## src/rtl/fifo_arb_pkg.sv

```systemverilog
// Shared definitions for the FIFO write-port arbiter: FSM encoding,
// a constant-foldable clog2 helper and the statistics counter width.
package fifo_arb_pkg;

    typedef enum logic {
        IDLE  = 1'b0,
        BURST = 1'b1
    } arb_state_t;

    localparam int STAT_W = 16;

    // Smallest r such that 2**r >= value; usable in port and parameter widths.
    function automatic int clog2(input int value);
        int r;
        r = 0;
        for (int i = 0; i < 31; i++) begin
            if ((32'sd1 << i) < value) begin
                r = i + 1;
            end
        end
        return r;
    endfunction

endpackage

```

## src/rtl/fifo_wr_arbiter_rr_pick.sv

```systemverilog
// Combinational round-robin picker: returns the first asserted request
// searching upward from last+1, wrapping modulo NREQ. The last index itself
// is searched last, so a lone requester can win again.
module rr_pick
    import fifo_arb_pkg::*;
#(
    parameter int NREQ = 4
) (
    input  logic [NREQ-1:0]        req,
    input  logic [clog2(NREQ)-1:0] last,
    output logic [clog2(NREQ)-1:0] next,
    output logic                   found
);

    localparam int IW = clog2(NREQ);

    logic [IW-1:0] idx;

    // Scan candidates in priority order and keep the first hit.
    always_comb begin
        // NOTE: every output of a combinational block gets a default before any
        // conditional assignment; otherwise synthesis infers a latch.
        next  = last;
        found = 1'b0;
        idx   = '0;
        for (int k = 1; k <= NREQ; k++) begin
            idx = IW'((int'(last) + k) % NREQ);
            if (!found && req[idx]) begin
                found = 1'b1;
                next  = idx;
            end
        end
    end

endmodule

```

## src/rtl/fifo_wr_arbiter.sv

```systemverilog
// Round-robin burst arbiter for the write port of the async FIFO.
// Lives entirely in the wclk domain; wfull is honoured combinationally.
// A grant lasts until a beat with last set or MAX_BURST accepted beats.
// Optional feature: define FIFO_WR_ARB_STATS_EN to add the stat_beats port,
// one 16-bit wrapping accepted-beat counter per requester.
module fifo_wr_arbiter
    import fifo_arb_pkg::*;
#(
    parameter int NREQ      = 4,
    parameter int DSIZE     = 8,
    parameter int MAX_BURST = 16
) (
    input  logic                   wclk,
    input  logic                   wrst,
    input  logic [NREQ-1:0]        req_valid,
    input  logic [NREQ*DSIZE-1:0]  req_data,
    input  logic [NREQ-1:0]        req_last,
    output logic [NREQ-1:0]        req_ready,
    input  logic                   arb_en,
    input  logic                   wfull,
    output logic                   winc,
    output logic [DSIZE-1:0]       wdata,
    output logic [clog2(NREQ)-1:0] gnt_id,
    output logic                   busy
`ifdef FIFO_WR_ARB_STATS_EN
    ,
    output logic [NREQ*STAT_W-1:0] stat_beats
`endif
);

    localparam int IW = clog2(NREQ);
    localparam int CW = clog2(MAX_BURST + 1);

    arb_state_t    state_q, state_d;
    logic [IW-1:0] gnt_q, gnt_d;
    logic [CW-1:0] cnt_q, cnt_d;
    logic [IW-1:0] pick_idx;
    logic          pick_found;
    logic          xfer;

    rr_pick #(
        .NREQ (NREQ)
    ) u_pick (
        .req   (req_valid),
        .last  (gnt_q),
        .next  (pick_idx),
        .found (pick_found)
    );

    // State register: FSM state, current/last grant and beat count.
    always_ff @(posedge wclk) begin
        // NOTE: sequential state uses non-blocking assignments so every
        // register samples its pre-edge inputs, independent of statement order.
        if (wrst) begin
            state_q <= IDLE;
            gnt_q   <= IW'(NREQ - 1);
            cnt_q   <= '0;
        end else begin
            state_q <= state_d;
            gnt_q   <= gnt_d;
            cnt_q   <= cnt_d;
        end
    end

    // Next-state logic plus the combinational handshake toward the FIFO.
    always_comb begin
        state_d   = state_q;
        gnt_d     = gnt_q;
        cnt_d     = cnt_q;
        xfer      = (state_q == BURST) && req_valid[gnt_q] && !wfull;
        winc      = xfer;
        req_ready = '0;
        req_ready[gnt_q] = xfer;

        unique case (state_q)
            IDLE: begin
                if (arb_en && pick_found) begin
                    gnt_d   = pick_idx;
                    cnt_d   = '0;
                    state_d = BURST;
                end
            end
            BURST: begin
                if (xfer) begin
                    if (req_last[gnt_q] || (cnt_q == CW'(MAX_BURST - 1))) begin
                        // Release; the count is cleared so it never reaches MAX_BURST.
                        cnt_d   = '0;
                        state_d = IDLE;
                    end else begin
                        cnt_d = cnt_q + 1'b1;
                    end
                end
            end
        endcase
    end

    assign wdata  = req_data[int'(gnt_q) * DSIZE +: DSIZE];
    assign gnt_id = gnt_q;
    assign busy   = (state_q == BURST);

`ifdef FIFO_WR_ARB_STATS_EN
    logic [STAT_W-1:0] stat_q [NREQ];

    // Per-requester accepted-beat counters, wrapping at 2**STAT_W.
    always_ff @(posedge wclk) begin
        // NOTE: this array is architectural state read by software, so it is
        // reset explicitly; plain data storage arrays normally stay unreset.
        if (wrst) begin
            for (int i = 0; i < NREQ; i++) begin
                stat_q[i] <= '0;
            end
        end else begin
            for (int i = 0; i < NREQ; i++) begin
                if (req_ready[i]) begin
                    stat_q[i] <= stat_q[i] + 1'b1;
                end
            end
        end
    end

    // Flatten the counters onto the output bus.
    always_comb begin
        stat_beats = '0;
        for (int i = 0; i < NREQ; i++) begin
            stat_beats[i*STAT_W +: STAT_W] = stat_q[i];
        end
    end
`endif

endmodule

```

## config.mk

```make
export PLATFORM = ihp-sg13g2
export DESIGN_NAME = fifo_wr_arbiter
export DESIGN_NICKNAME = d
export VERILOG_FILES = /design/src/rtl/fifo_arb_pkg.sv /design/src/rtl/fifo_wr_arbiter_rr_pick.sv /design/src/rtl/fifo_wr_arbiter.sv
export SDC_FILE = /design/constraint.sdc
export NUM_CORES = 1
export LEC_CHECK = 0
export ABC_AREA = 1
export ABC_CLOCK_PERIOD_IN_PS = 2190
export BUFFER_PORTS_ARGS = -buffer_cell sg13g2_buf_4
export CAP_MARGIN = 0
export CORE_AREA = 25 25 88 91
export DETAILED_ROUTE_END_ITERATION = 16
export DIE_AREA = 0 0 113 116
export PLACE_DENSITY = 0.81
export SLEW_MARGIN = 25
export SYNTH_ARGS = -nofsm -noshare
export SYNTH_HDL_FRONTEND = slang
export SYNTH_SLANG_ARGS = --single-unit
```

## constraint.sdc

```tcl
create_clock -name wclk -period 2.19 [get_ports wclk]
set_input_delay 0.219 -clock wclk [delete_from_list [all_inputs] [get_ports wclk]]
set_output_delay 0.219 -clock wclk [all_outputs]
set_load 0.005 [all_outputs]
```

Word-level counts from Yosys, hierarchy flattened --
Cells that the tools add are included.
Storage, ports and cells: bits in registers 8, output and inout port bits 16
Operators by class: add/sub/neg operators 5, magnitude comparators 6, eq/ne operators 3, shift operators 1, mux-type cells 30, bitwise gates (word level) 2, reduce and logical (&&, ||, !) cells 15
Operator list (number):
- $shiftx 32x6->8 | 1
- $lt 2x3->1 const B | 5
- $mux 5 | 3
- $mux 1 | 14
- $bmux 1 s2 | 6
- $pmux 5 s2 | 1
- $mux 2 | 4
- $logic_and 1x1->1 | 7
- $add 5x1->5 const B | 1
- $eq 5x4->1 const B | 1
- $add 2x1->2 const B | 2
- $add 2x2->2 const B | 2
- $and 4x4->4 | 1
- $logic_not 1->1 | 4
- $ne 2x2->1 const B | 2
- $reduce_bool 4->1 | 1
- $reduce_and 3->1 | 1
- $demux 1 s2 | 1
- $ge 2x1->1 const B | 1
- $pmux 1 s2 | 1
- $reduce_and 2->1 | 1
- $logic_or 1x1->1 | 1
- $not 1->1 | 1

Longest topological paths before layout --
Gate-level depths: netlist (run 1).
word-level depth 16, depth in mapped cells 13, gate-level depth less buffers 12

By module --
A second synthesis (run 1) with hierarchy kept.
Second synthesis, totals: cell total of the unflattened synthesis 169, area, all modules 1955.4 µm²
Modules (own cells, without submodules):
- fifo_wr_arbiter | instances 1, cells each 129, area each 1527.2 µm², seq. area each 391.9 µm²
- rr_pick | instances 1, cells each 40, area each 428.2 µm², seq. area each 0.0 µm²

Least setup slack after synthesis (run 1) --
No wires, ideal clock.
kind reg-to-reg, from register gnt_q[0] (netlist: gnt_id[0]), to register cnt_q[4], library setup time 0.119 ns, arrival 0.968 ns, slack 1.103 ns, cell stages (with the launch flop) 14, buffers on the path 1, clock period less this slack 1.087 ns, path through dfrbpq_1 -> buf_16 -> inv_8 -> nand2_2 -> nand2_1 -> nand2_2 -> nand2_2 -> nor2_2 -> nand3_1 -> nand2_2 -> nand2_2 -> nand2_1 -> nand2_1 -> nor2b_2
Between the ends: longest elaborated chain between the ends 16, elaborated cells between the ends (all ways) 36, those cells by class 4 x add/sub; 2 x eq/ne; 19 x mux; 11 x reduce/logical
RTL lines:
- from (decl) | RTL line fifo_wr_arbiter.sv:35 | logic [IW-1:0] gnt_q, gnt_d;
- from (signal assigned) | RTL line fifo_wr_arbiter.sv:56 | gnt_q <= IW'(NREQ - 1);
- from (signal assigned) | RTL line fifo_wr_arbiter.sv:60 | gnt_q <= gnt_d;
- $add 2x1->2 | RTL line fifo_wr_arbiter_rr_pick.sv:27 | idx = IW'((int'(last) + k) % NREQ);
- $bmux 1 s2 | RTL line fifo_wr_arbiter_rr_pick.sv:28 | if (!found && req[idx]) begin
- $mux 1 (not written as such) | RTL line fifo_wr_arbiter_rr_pick.sv:28
- $mux 1 | RTL line fifo_wr_arbiter_rr_pick.sv:28
- $logic_not 1->1 | RTL line fifo_wr_arbiter_rr_pick.sv:28
- $logic_and 1x1->1 | RTL line fifo_wr_arbiter_rr_pick.sv:28
- $mux 1 | RTL line fifo_wr_arbiter_rr_pick.sv:28
- $logic_not 1->1 | RTL line fifo_wr_arbiter_rr_pick.sv:28
- $logic_and 1x1->1 | RTL line fifo_wr_arbiter_rr_pick.sv:28
- $mux 1 | RTL line fifo_wr_arbiter_rr_pick.sv:28
- $logic_not 1->1 | RTL line fifo_wr_arbiter_rr_pick.sv:28
- $logic_and 1x1->1 | RTL line fifo_wr_arbiter_rr_pick.sv:28
- $mux 1 | RTL line fifo_wr_arbiter_rr_pick.sv:28
- $logic_and 1x1->1 | RTL line fifo_wr_arbiter.sv:77 | if (arb_en && pick_found) begin
- $ne 2x2->1 (no source line)
- $reduce_and 2->1 (no source line)
- to (signal assigned) | RTL line fifo_wr_arbiter.sv:61 | cnt_q <= cnt_d;
- to (decl) | RTL line fifo_wr_arbiter.sv:36 | logic [CW-1:0] cnt_q, cnt_d;
Parallel ways exist; a longest one is shown, timed or not. The select of a mux whose other input is x is not followed. A chain may end at the register's enable or synchronous reset.

Worst setup path after layout (run 1) --
from register gnt_q[0] (netlist: gnt_id[0]), to output req_ready[2]
Between the ends: longest elaborated chain between the ends 5, elaborated cells between the ends (all ways) 10, those cells by class 2 x order compare; 4 x mux; 1 x bitwise; 3 x reduce/logical
RTL lines:
- $lt 2x3->1 (not written as such) (tied with other cells) | RTL line fifo_wr_arbiter.sv:73 | req_ready[gnt_q] = xfer;
- $logic_and 1x1->1 (not written as such) or $mux 1 (tied branches) | RTL line fifo_wr_arbiter.sv:73, fifo_wr_arbiter.sv:70
- $mux 1 (not written as such) or $logic_and 1x1->1 (tied branches) | RTL line fifo_wr_arbiter.sv:73, fifo_wr_arbiter.sv:70
- $demux 1 s2 or $logic_and 1x1->1 (tied branches) | RTL line fifo_wr_arbiter.sv:73, fifo_wr_arbiter.sv:70
- $and 4x4->4 (no source line) *
- to (decl) | RTL line fifo_wr_arbiter.sv:18 | output logic [NREQ-1:0] req_ready,
Every way passes the cells marked *; elsewhere a longest branch is shown, timed or not. The select of a mux whose other input is x is not followed.

==> impl_results.md, run 1 <==
- H-tree lvl count: 1
- Yosys warnings: 1
- Top-Level Pins: 60
- Post-synthesis xor/xnor area fraction: 0.931%
- # fillers: 233
- Main combinational cell family by area after synthesis: simple AND/OR/NAND/NOR gates
- Crit-path max FO: 8
- Worst Reg-to-Reg Cells: 13
- Clock Sinks: 8
- GPL Wtd Cong: 0.606
- Pleak: 113 nW
- DRT Pass-1 Iters: 4
- Slew @ Worst Pin: 225 ps
- Sequential share of the synthesized area: 25.1%
- Tmin final: 1570 ps
- DRT iter0 DRCs: 72
- Setup Buffers After CTS: 0
- Ant. Diodes: 0
- Worst Setup SP: gnt_id[0]$_SDFFE_PP1P_
- Avg Inst Size Synth: 11.1 um^2
- Routed wire length: 5.07 mm
- CP required: 1970 ps
- HP Start: wrst
- Num rows: 17
- Post-DP Area: 0.00244 mm^2
- Post-synth top area share: 25.1%
- Register area: 392 um^2
- Buffers on Ports: 59
- Power per standard cell area: 391 mW/mm^2
- Post-route cell area: 0.00247 mm^2
- Simple-gate share of the synthesized area: 50.8%
- Die Y: 116 um
- Cts bufs inserted: 3
- Layout Cells excl Fill: 211
- RSZ-0062 raised after global routing: false
- Synth unique cells: 22
- # Taps: 0
- Max Freq: 0.636 GHz
- Hold-fix buffers, CTS: 0
- Worst vdd ir: 3.48 mV
- Post-Synthesis Cells: 140
- Total GRT Usage: 5.06%
- Net count, final: 257
- Crit path capture type: output pin
- TNS Setup: 0 ps
- Worst path arrival time: 1350 ps
- Die Area: 0.0131 mm^2
- DRC: 0
- Synth Register Bits: 8
- Post-Syn Area: 0.00156 mm^2
- Startpoint Class: flip-flop
- Max-fanout violation count: 0
- Number of global-route vias before repair: 1081
- Post-synthesis compound-gate area fraction: 14.9%
- Max_cap viols: 0
- Vias per cell: 5.36
- Crit Path Category: reg2out
- Root Driver: buf_2
- Internal: 0.566 mW
- Sequential Power Share: 28.2%
- Sw Ratio: 41.4%
- Post_cts resized: 0
- Post-Route Skew: 6.35 ps
- Routed len/inst: 24.0 um
- Latest clock arrival within the worst-skew pair: 160 ps
- Synth area leaders: dfrbpq_1 25%, nand2_1 23%, a22oi_1 9.0%, nand3_1 6.4%, nand2_2 6.3%
- Switching pwr: 0.401 mW
- Hold Crit Depth: 2
- Layout area overhead: 58.4%
- Largest stage delay, worst path: 220 ps
- CP cell instances: buf_1 -> nand2_1 -> nand3_1 -> o21ai_1 -> nor3_1 -> inv_2 -> nor2b_1 -> buf_4
- Largest net degree at the start of global routing: 9
- R2R Setup Slk: 810 ps
- Most used DFF post-synth: dfrbpq_1
- Rel. slew slack: 91.0%
- Final Hold Violating Endpoints: 0
- Vias: 1131
- Multi-input logic area: 0.00104 mm^2
- RR Endpoint: cnt_q[0]$_SDFFE_PP0P_
- Initial antenna violation count: 0
- First-pass GRT wire length: 7.27 mm
- Post-DP HPWL: 4.58 mm
- FF-to-FF Start: gnt_id[0]$_SDFFE_PP1P_
- Clk pwr share: 6.2%
- DP Cell Count: 208
- Status: complete, no violations
- Crit share post-route: 71.8%
- Final setup vio count: 0
- Clock slew at reported path FFs: 50 ps
- Die Span X: 113 um
- Congestion Overflow GR: 0
- Post-route ant nets: 0
- Worst hold path endpoint: busy$_SDFF_PP0_
- Proportion of layout cells with a drive suffix above 1: 37.9%
- Core ar.: 0.00401 mm^2
- CTS max path bufs: 2
- Initial Util: 38.9%
- Yosys top cell by area: dfrbpq_1
- Hold crit path type: in2reg
- Comb pwr share: 65.6%
- Final Max Tran Viols: 0
- Multiplexer share of the synthesized area: 0%
- Crit path max-delay cell type: buf_1
- CTS tree: built
==> placed cells by master (no fill, tap or decap) <==
master	count
xor2_1	1
nand3_1	11
buf_2	3
nor3_1	2
inv_2	2
o21ai_1	5
nand4_1	1
nor2_2	5
nand3b_1	1
inv_1	8
nor2b_2	1
nand2_2	9
inv_8	1
a21oi_1	5
buf_1	3
a22oi_1	13
nor2b_1	6
nand2b_1	1
and2_1	1
buf_4	59
nand2_1	49
tiehi	8
nor2_1	8
dfrbpq_1	8
==> worst max-delay path, delay by kind of cell (launching register included) <==
kind                   cells  cell delay (ps)
buffers and inverters      3              460
AND/OR/NAND/NOR            4              450
flip-flops                 1              210
AO/OA/AOI/OAI              1               80
==> area by class of cell <==
type,instances,area share (%)
clock buffer,3,1.10
tie,8,2.35
timing repair buffer,62,35.5
inverter,11,3.08
sequential,8,15.9
multi-input combinational,119,42.1
==> cell usage after synthesis, types with 5 or more instances <==
master / n
nor2_2: 5
nor2_1: 8
a21oi_1: 5
nor2b_1: 6
inv_1: 8
nand2_2: 9
nand3_1: 11
a22oi_1: 13
nand2_1: 49
o21ai_1: 5
dfrbpq_1: 8
==> power groups by stage <==
| stage | clock, mW | combinational (mW) | sequential, mW |
|---|---|---|---|
| 2_1_floorplan | 0 | 0.389 | 0.272 |
| 3_3_place_gp | 0 | 0.617 | 0.274 |
| 3_5_place_dp | 0 | 0.631 | 0.276 |
| 4_1_cts | 0.0614 | 0.635 | 0.273 |
| 5_1_grt | 0.0686 | 0.699 | 0.277 |
| 6_report | 0.0603 | 0.634 | 0.273 |
==> flip-flops by register name (all words and copies together), names as in the netlist <==
register  count
busy          1
cnt_q         5
gnt_id        2
==> kinds of logic (layout without fill, tap and decap cells) <==
family | after synthesis | in the layout
xor gates and xnor gates | 1 | 1
AOI/OAI and AO/OA | 23 | 23
DFF | 8 | 8
other | 1 | 8
and+or+nand+nor | 95 | 95
buffers and inverters | 12 | 76
==> through the flow <==
stage               hold WS [ps]  power, mW  utilization [%]  setup slack [ps]
floorplan                    269      0.660                -              1100
global placement             282      0.891             61.0               846
detailed placement           281      0.907             61.0               823
CTS                          197      0.969             61.6               626
global route                 188       1.04             61.6               418
finish                       199      0.967             61.6               618
==> worst max path at each step <==
stage,endpoint,slack [ps],depth (start not counted)
floorplan,cnt_q[4]$_SDFFE_PP0P_,1100,13
global placement,req_ready[0],850,8
detailed placement,req_ready[1],820,8
CTS,req_ready[1],630,8
global route,req_ready[1],420,8
finish,req_ready[2],620,8
==> per-layer routing <==
layer,up-vias,routed length (um),global-route usage [%]
Metal1,603,-,-
Metal2,510,2410,11.4
Metal3,18,2610,9.04
Metal4,0,59,0
Metal5,-,0,0
Power figures use the tool's default switching activity.
==> inputs of run 2 (changes only) <==
ABC_CLOCK_PERIOD_IN_PS = 1530   (was 2190)
clock period = 1.53 ns   (was 2.19 ns; I/O delays follow)
==> run 2 against run 1 <==
Effect of this change:
- flip-flop and latch count is the same
- routed wire length shrank 0.20%
- sequential share of layout area is essentially flat
- via count shrank 0.35%
- critical path depth is the same
- sequential power grew 48%
- non-clock buffer count grew 1
- die area is the same
- clock skew is essentially flat
- critical endpoint is now req_ready[0]
- highest routed layer unchanged
==> impl_results.md, run 2 (synthesis results as in run 1) <==
- Slew @ Worst Pin: 186 ps (-39.5 ps)
- Fin util: 62.0% (+0.41 points)
- Final Max Tran Viols: 0 (unchanged)
- Proportion of layout cells with a drive suffix above 1: 38.7% (+0.76 points)
- GPL Wtd Cong: 0.612 (+0.92%)
- Clk pwr share: 6.1% (about the same)
- Post-Route Skew: 5.98 ps (-0.366 ps)
- Total GRT Usage: 5.14% (+0.086 points)
- CP cell instances: buf_1 -> nand2_1 -> nand3_1 -> o21ai_1 -> nor3_2 -> inv_2 -> nor2_1 -> buf_4
- Switching pwr: 0.574 mW (+43%)
- Die Y: 116 um (unchanged)
- Internal: 0.815 mW (+44%)
- Crit share post-route: 86.6%
- Ant. Diodes: 0 (unchanged)
- Congestion Overflow GR: 0 (unchanged)
- Clock Sinks: 8 (unchanged)
- DRC: 0 (unchanged)
- Number of global-route vias before repair: 1098 (+1.6%)
- Layout area overhead: 59.4%
- # fillers: 219 (-6.0%)
- Tmin final: 1330 ps
- Sequential Power Share: 29.2% (+1.0 points)
- Largest net degree at the start of global routing: 9 (unchanged)
- CTS tree: built
- Post-DP Area: 0.00245 mm^2 (+0.30%)
- Num rows: 17 (unchanged)
- Cts bufs inserted: 3 (unchanged)
- DRT iter0 DRCs: 82 (+14%)
- DRT Pass-1 Iters: 4 (unchanged)
- Net count, final: 258 (+0.39%)
- Latest clock arrival within the worst-skew pair: 150 ps (about the same)
- Largest register FFs: 5 (unchanged)
- WL Metal4: 96 um (+63%)
- Routed wire length: 5.06 mm (-0.20%)
- Most flop-heavy register: cnt_q
- H-tree lvl count: 1 (unchanged)
- Final setup vio count: 0 (unchanged)
- Max Freq: 0.755 GHz
- Multi-input logic area: 0.00105 mm^2 (+0.70%)
- Initial Util: 38.9% (unchanged)
- Post-route ant nets: 0 (unchanged)
- Post-route cell area: 0.00249 mm^2 (+0.66%)
- DP Cell Count: 209 (+0.48%)
- Buffers on Ports: 59 (unchanged)
- TNS Setup: 0 ps (unchanged)
- Crit Path Category: reg2out
- Post_cts resized: 0 (unchanged)
- Status: complete, no violations
- CTS max path bufs: 2 (unchanged)
- Initial antenna violation count: 0 (unchanged)
- Routed len/inst: 23.9 um (-0.67%)
- Hold-fix buffers, CTS: 0 (unchanged)
- Pleak: 116 nW (+2.7%)
- First-pass GRT wire length: 7.37 mm (+1.4%)
- Register area: 394 um^2 (+0.46%)
- Vias per cell: 5.32 (-0.82%)
- RSZ-0062 raised after global routing: false
- Rel. slew slack: 92.6% (+1.6 points)
- Startpoint Class: flip-flop
- Post-DP HPWL: 4.56 mm (-0.56%)
- Comb pwr share: 64.8% (-0.8 points)
- Die Area: 0.0131 mm^2 (unchanged)
- Sw Ratio: 41.3% (-0.11 points)
- Worst vdd ir: 6.85 mV (+97%)
- Power per standard cell area: 559 mW/mm^2 (+43%)
- Max_cap viols: 0 (unchanged)
- Setup Buffers After CTS: 0 (unchanged)
- Crit path max-delay cell type: dfrbpq_2
- Root Driver: buf_2
- Max Used Layer: Metal4
- Commonest non-fill, non-tap cell in the layout: buf_4
- Core ar.: 0.00401 mm^2 (unchanged)
- Die Span X: 113 um (unchanged)
- Crit path capture type: output pin
- Largest stage delay, worst path: 260 ps (+40 ps)
- CP required: 1380 ps (-590 ps)
- Max-fanout violation count: 0 (unchanged)
- Vias: 1127 (-0.35%)
- Crit-path max FO: 8 (unchanged)
- Clock slew at reported path FFs: 50 ps (about the same)
- Most frequent cells in the layout: 59 x buf_4, 49 x nand2_1, 13 x a22oi_1, 11 x nand3_1, 9 x nand2_2
- Final Hold Violating Endpoints: 0 (unchanged)
- Hold crit path type: in2reg
- Worst path arrival time: 1170 ps (-180 ps)
- Metal2 WL: 2.34 mm (-2.7%)
- # Taps: 0 (unchanged)
- Top-Level Pins: 60 (unchanged)
- Layout Cells excl Fill: 212 (+0.47%)
- WL Metal3: 2.62 mm (+0.69%)
-- run 2: path summary, 6_finish.rpt --
kind,slack [ps],from,cells after the start,endpoint
max,200,gnt_id[0]$_SDFFE_PP1P_,8,req_ready[0]
min,130,wrst,2,busy$_SDFF_PP0_
max reg2reg,270,gnt_id[1]$_SDFFE_PP1P_,12,cnt_q[0]$_SDFFE_PP0P_
min reg2reg,290,cnt_q[4]$_SDFFE_PP0P_,1,cnt_q[4]$_SDFFE_PP0P_
-- run 2: power groups by stage --
stage,clock [mW],sequential (mW),combinational [mW]
3_3_place_gp,0,0.404,0.876
5_1_grt,0.0976,0.412,1.00
2_1_floorplan,0,0.389,0.556
6_report,0.0844,0.405,0.900
3_5_place_dp,0,0.407,0.894
4_1_cts,0.0879,0.403,0.900
-- run 2: final cells by class --
type | instances | area share, %
multi-input combinational | 119 | 42.1
timing repair buffer | 63 | 35.6
sequential | 8 | 15.8
inverter | 11 | 3.06
tie | 8 | 2.33
clock buffer | 3 | 1.09
-- run 2: routing by layer --
metal / up-vias / global-route usage (%)
Metal1: 610 / -
Metal5: - / 0
Metal2: 495 / 11.7
Metal4: 0 / 0
Metal3: 22 / 9.04
-- run 2: through the flow --
stage          hold slack, ps  power [mW]  setup WS (ps)
2_1_floorplan             206       0.945            443
3_3_place_gp              280        1.28            286
3_5_place_dp              280        1.30            223
4_1_cts                   126        1.39           58.3
5_1_grt                   115        1.51           53.4
6_report                  130        1.39            205
-- run 2: worst max-delay path, delay by kind of cell, from the launching register on --
kind | cells | cell delay (ps)
DFF | 1 | 260
buffers and inverters | 3 | 330
AOI/OAI and AO/OA | 1 | 80
and+or+nand+nor | 4 | 350
==> inputs of run 3 (changes only) <==
PLACE_DENSITY = 0.74   (was 0.81)
==> run 3 against run 2 <==
Effect of this change:
- total power is 0.13% higher
- worst hold slack better by 2.2 ps
- largest power group unchanged
- via count is 3.2% lower
- clock skew is 3.8 ps lower
- utilization is 0.18 points lower
- largest cell class unchanged
- highest routed layer unchanged
- global-route usage hardly changed
- routed wire length is 0.85% lower
- design area is 0.29% lower
==> impl_results.md, run 3 (synthesis results as in run 1) <==
- Max_cap viols: 0 (unchanged)
- Crit share post-route: 88.8% (+2.2 points)
- Slew @ Worst Pin: 238 ps (+52.7 ps)
- Sw Ratio: 41.6% (+0.27 points)
- Proportion of layout cells with a drive suffix above 1: 38.9% (+0.18 points)
- Top-Level Pins: 60 (unchanged)
- Setup Slack @ Placement: 249 ps (+26.1 ps)
- RSZ-0062 raised after global routing: false
- # fillers: 226 (+3.2%)
- Latest clock arrival within the worst-skew pair: 150 ps (about the same)
- Hold Crit Depth: 2 (unchanged)
- CTS max path bufs: 2 (unchanged)
- Routed len/inst: 23.8 um (-0.38%)
- DRT iter0 DRCs: 75 (-8.5%)
- Worst Reg-to-Reg Cells: 13 (+1)
- Post-DP Area: 0.00245 mm^2 (-0.22%)
- Internal: 0.813 mW (-0.33%)
- Post-route ant nets: 0 (unchanged)
- Worst Setup SP: gnt_id[1]$_SDFFE_PP1P_
- Crit path capture type: output pin
- Commonest non-fill, non-tap cell in the layout: buf_4
- Switching pwr: 0.579 mW (+0.78%)
- DRT Pass-1 Iters: 4 (unchanged)
- Crit path max-delay cell type: dfrbpq_1
- Startpoint Class: flip-flop
- Root Driver: buf_2
- Largest register FFs: 5 (unchanged)
- Clock Sinks: 8 (unchanged)
- Num rows: 17 (unchanged)
- Hold crit path type: in2reg
- Clk pwr share: 6.1% (about the same)
- WL Metal4: 74 um (-23%)
- Sequential Power Share: 28.0% (-1.2 points)
- Final Max Tran Viols: 0 (unchanged)
- Core ar.: 0.00401 mm^2 (unchanged)
- Clock slew at reported path FFs: 50 ps (about the same)
- Largest net degree at the start of global routing: 9 (unchanged)
- RR Endpoint: cnt_q[2]$_SDFFE_PP0P_
- Metal2 WL: 2.33 mm (-0.60%)
- Die Area: 0.0131 mm^2 (unchanged)
- Most frequent cells in the layout: 59 x buf_4, 49 x nand2_1, 13 x a22oi_1, 11 x nand3_1, 9 x nand2_2
- Worst vdd ir: 6.43 mV (-6.2%)
- R2R Setup Slk: 210 ps (-60 ps)
- Number of global-route vias before repair: 1107 (+0.82%)
- Die Y: 116 um (unchanged)
- Pleak: 115 nW (-1.4%)
- Vias per cell: 5.17 (-2.7%)
- H-tree lvl count: 1 (unchanged)
- First-pass GRT wire length: 7.37 mm (unchanged)
- DRC: 0 (unchanged)
- Initial antenna violation count: 0 (unchanged)
- Post-Route Skew: 2.23 ps (-3.75 ps)
- Most flop-heavy register: cnt_q
- Layout area overhead: 59.0%
- Net count, final: 257 (-0.39%)
- CP bufs+invs: 3 (unchanged)
- Max Freq: 0.736 GHz (-2.5%)
- Largest stage delay, worst path: 290 ps (+30 ps)
- Power per standard cell area: 561 mW/mm^2 (+0.42%)
- CP cell instances: inv_2 -> nor2_1 -> buf_1 -> nor2b_1 -> buf_4
- Routed wire length: 5.02 mm (-0.85%)
- Multi-input logic area: 0.00105 mm^2 (unchanged)
- Worst path arrival time: 1210 ps (+40 ps)
- CP required: 1380 ps (about the same)
- Max-fanout violation count: 0 (unchanged)
- Worst setup margin: 171 ps (-33.7 ps)
- Setup Buffers After CTS: 0 (unchanged)
- Total GRT Usage: 5.12% (-0.023 points)
- Post-route cell area: 0.00248 mm^2 (-0.29%)
- Buffers on Ports: 59 (unchanged)
- Cts bufs inserted: 3 (unchanged)
- Hold-fix buffers, CTS: 0 (unchanged)
- TNS Setup: 0 ps (unchanged)
- WL Metal3: 2.62 mm (-0.27%)
- Rel. slew slack: 90.5% (-2.1 points)
- Tmin final: 1360 ps (+33.7 ps)
- # Taps: 0 (unchanged)
- Initial Util: 38.9% (unchanged)
- Die Span X: 113 um (unchanged)
- Comb pwr share: 65.8% (+1.0 points)
- CTS tree: built
- Worst hold path endpoint: cnt_q[3]$_SDFFE_PP0P_
- Status: complete, no violations
- Crit Path Category: reg2out
- Crit-path max FO: 7 (-1)
- Ant. Diodes: 0 (unchanged)
- GPL Wtd Cong: 0.620 (+1.3%)
- Register area: 392 um^2 (-0.46%)
- FF-to-FF Start: gnt_id[0]$_SDFFE_PP1P_
- Congestion Overflow GR: 0 (unchanged)
- Final Hold Violating Endpoints: 0 (unchanged)
- Kind of cell with the highest combined delay on the critical path: buffers and inverters
- HP Start: wrst
- Vias: 1091 (-3.2%)
- Post-DP HPWL: 4.50 mm (-1.4%)
- Final setup vio count: 0 (unchanged)
## run 3: changes by cell type in the layout (fill, tap and decap cells not counted), sizes merged
cell,change
buf,-1
## run 3: stage by stage
| stage | power [mW] | utilization (%) | hold slack, ps | instances |
|---|---|---|---|---|
| 4_1_cts | 1.39 | 61.7 | 134 | 211 |
| 3_5_place_dp | 1.30 | 61.0 | 282 | 208 |
| 5_1_grt | 1.51 | 61.9 | 122 | 211 |
| 6_report | 1.39 | 61.9 | 133 | 211 |
| 2_1_floorplan | 0.945 | - | 206 | 147 |
| 3_3_place_gp | 1.29 | 61.0 | 280 | 208 |
## run 3: worst reg2reg max path, stage delays in order, from the launching register on
cell and delay [ps]:
dfrbpq_1 220, buf_2 170, inv_8 50, nand2_2 50, nand2_1 110, nand2_2 60
nand2_2 70, nor2_2 60, nand3_1 90, nand2_2 70, nand2_2 100, nand2_1 50
nand2_1 60, nor2_2 50
## run 3: power groups by stage
stage	Combinational (mW)	Sequential, mW	Clock [mW]
after floorplan	0.556	0.389	0
after global placement	0.895	0.392	0
after detailed placement	0.906	0.395	0
after CTS	0.913	0.391	0.0868
after global routing	1.01	0.398	0.0985
final	0.916	0.390	0.0855
## run 3: timing repair
action / 4_1_cts / 5_1_grt
setup endpoints to repair: 0 / 4
hold endpoints to repair: 0 / 0
gates resized for setup: 0 / 1
## run 3: metal layers
metal | track usage, % | vias up | share of wire (%)
Metal5 | 0 | - | 0
Metal4 | 0 | 0 | 1.5
Metal3 | 9.27 | 13 | 52
Metal2 | 11.4 | 472 | 46
Metal1 | - | 606 | -
## run 3: worst max path at each step
stage,depth (start not counted),end
3_5_place_dp,13,cnt_q[2]$_SDFFE_PP0P_
6_report,5,req_ready[2]
3_3_place_gp,13,cnt_q[4]$_SDFFE_PP0P_
4_1_cts,8,req_ready[2]
5_1_grt,8,req_ready[2]
2_1_floorplan,13,cnt_q[4]$_SDFFE_PP0P_
## run 3: area by class of cell
type / instances / area share (%)
clock buffer: 3 / 1.10
multi-input combinational: 119 / 42.2
inverter: 11 / 3.07
timing repair buffer: 62 / 35.5
sequential: 8 / 15.8
tie: 8 / 2.34
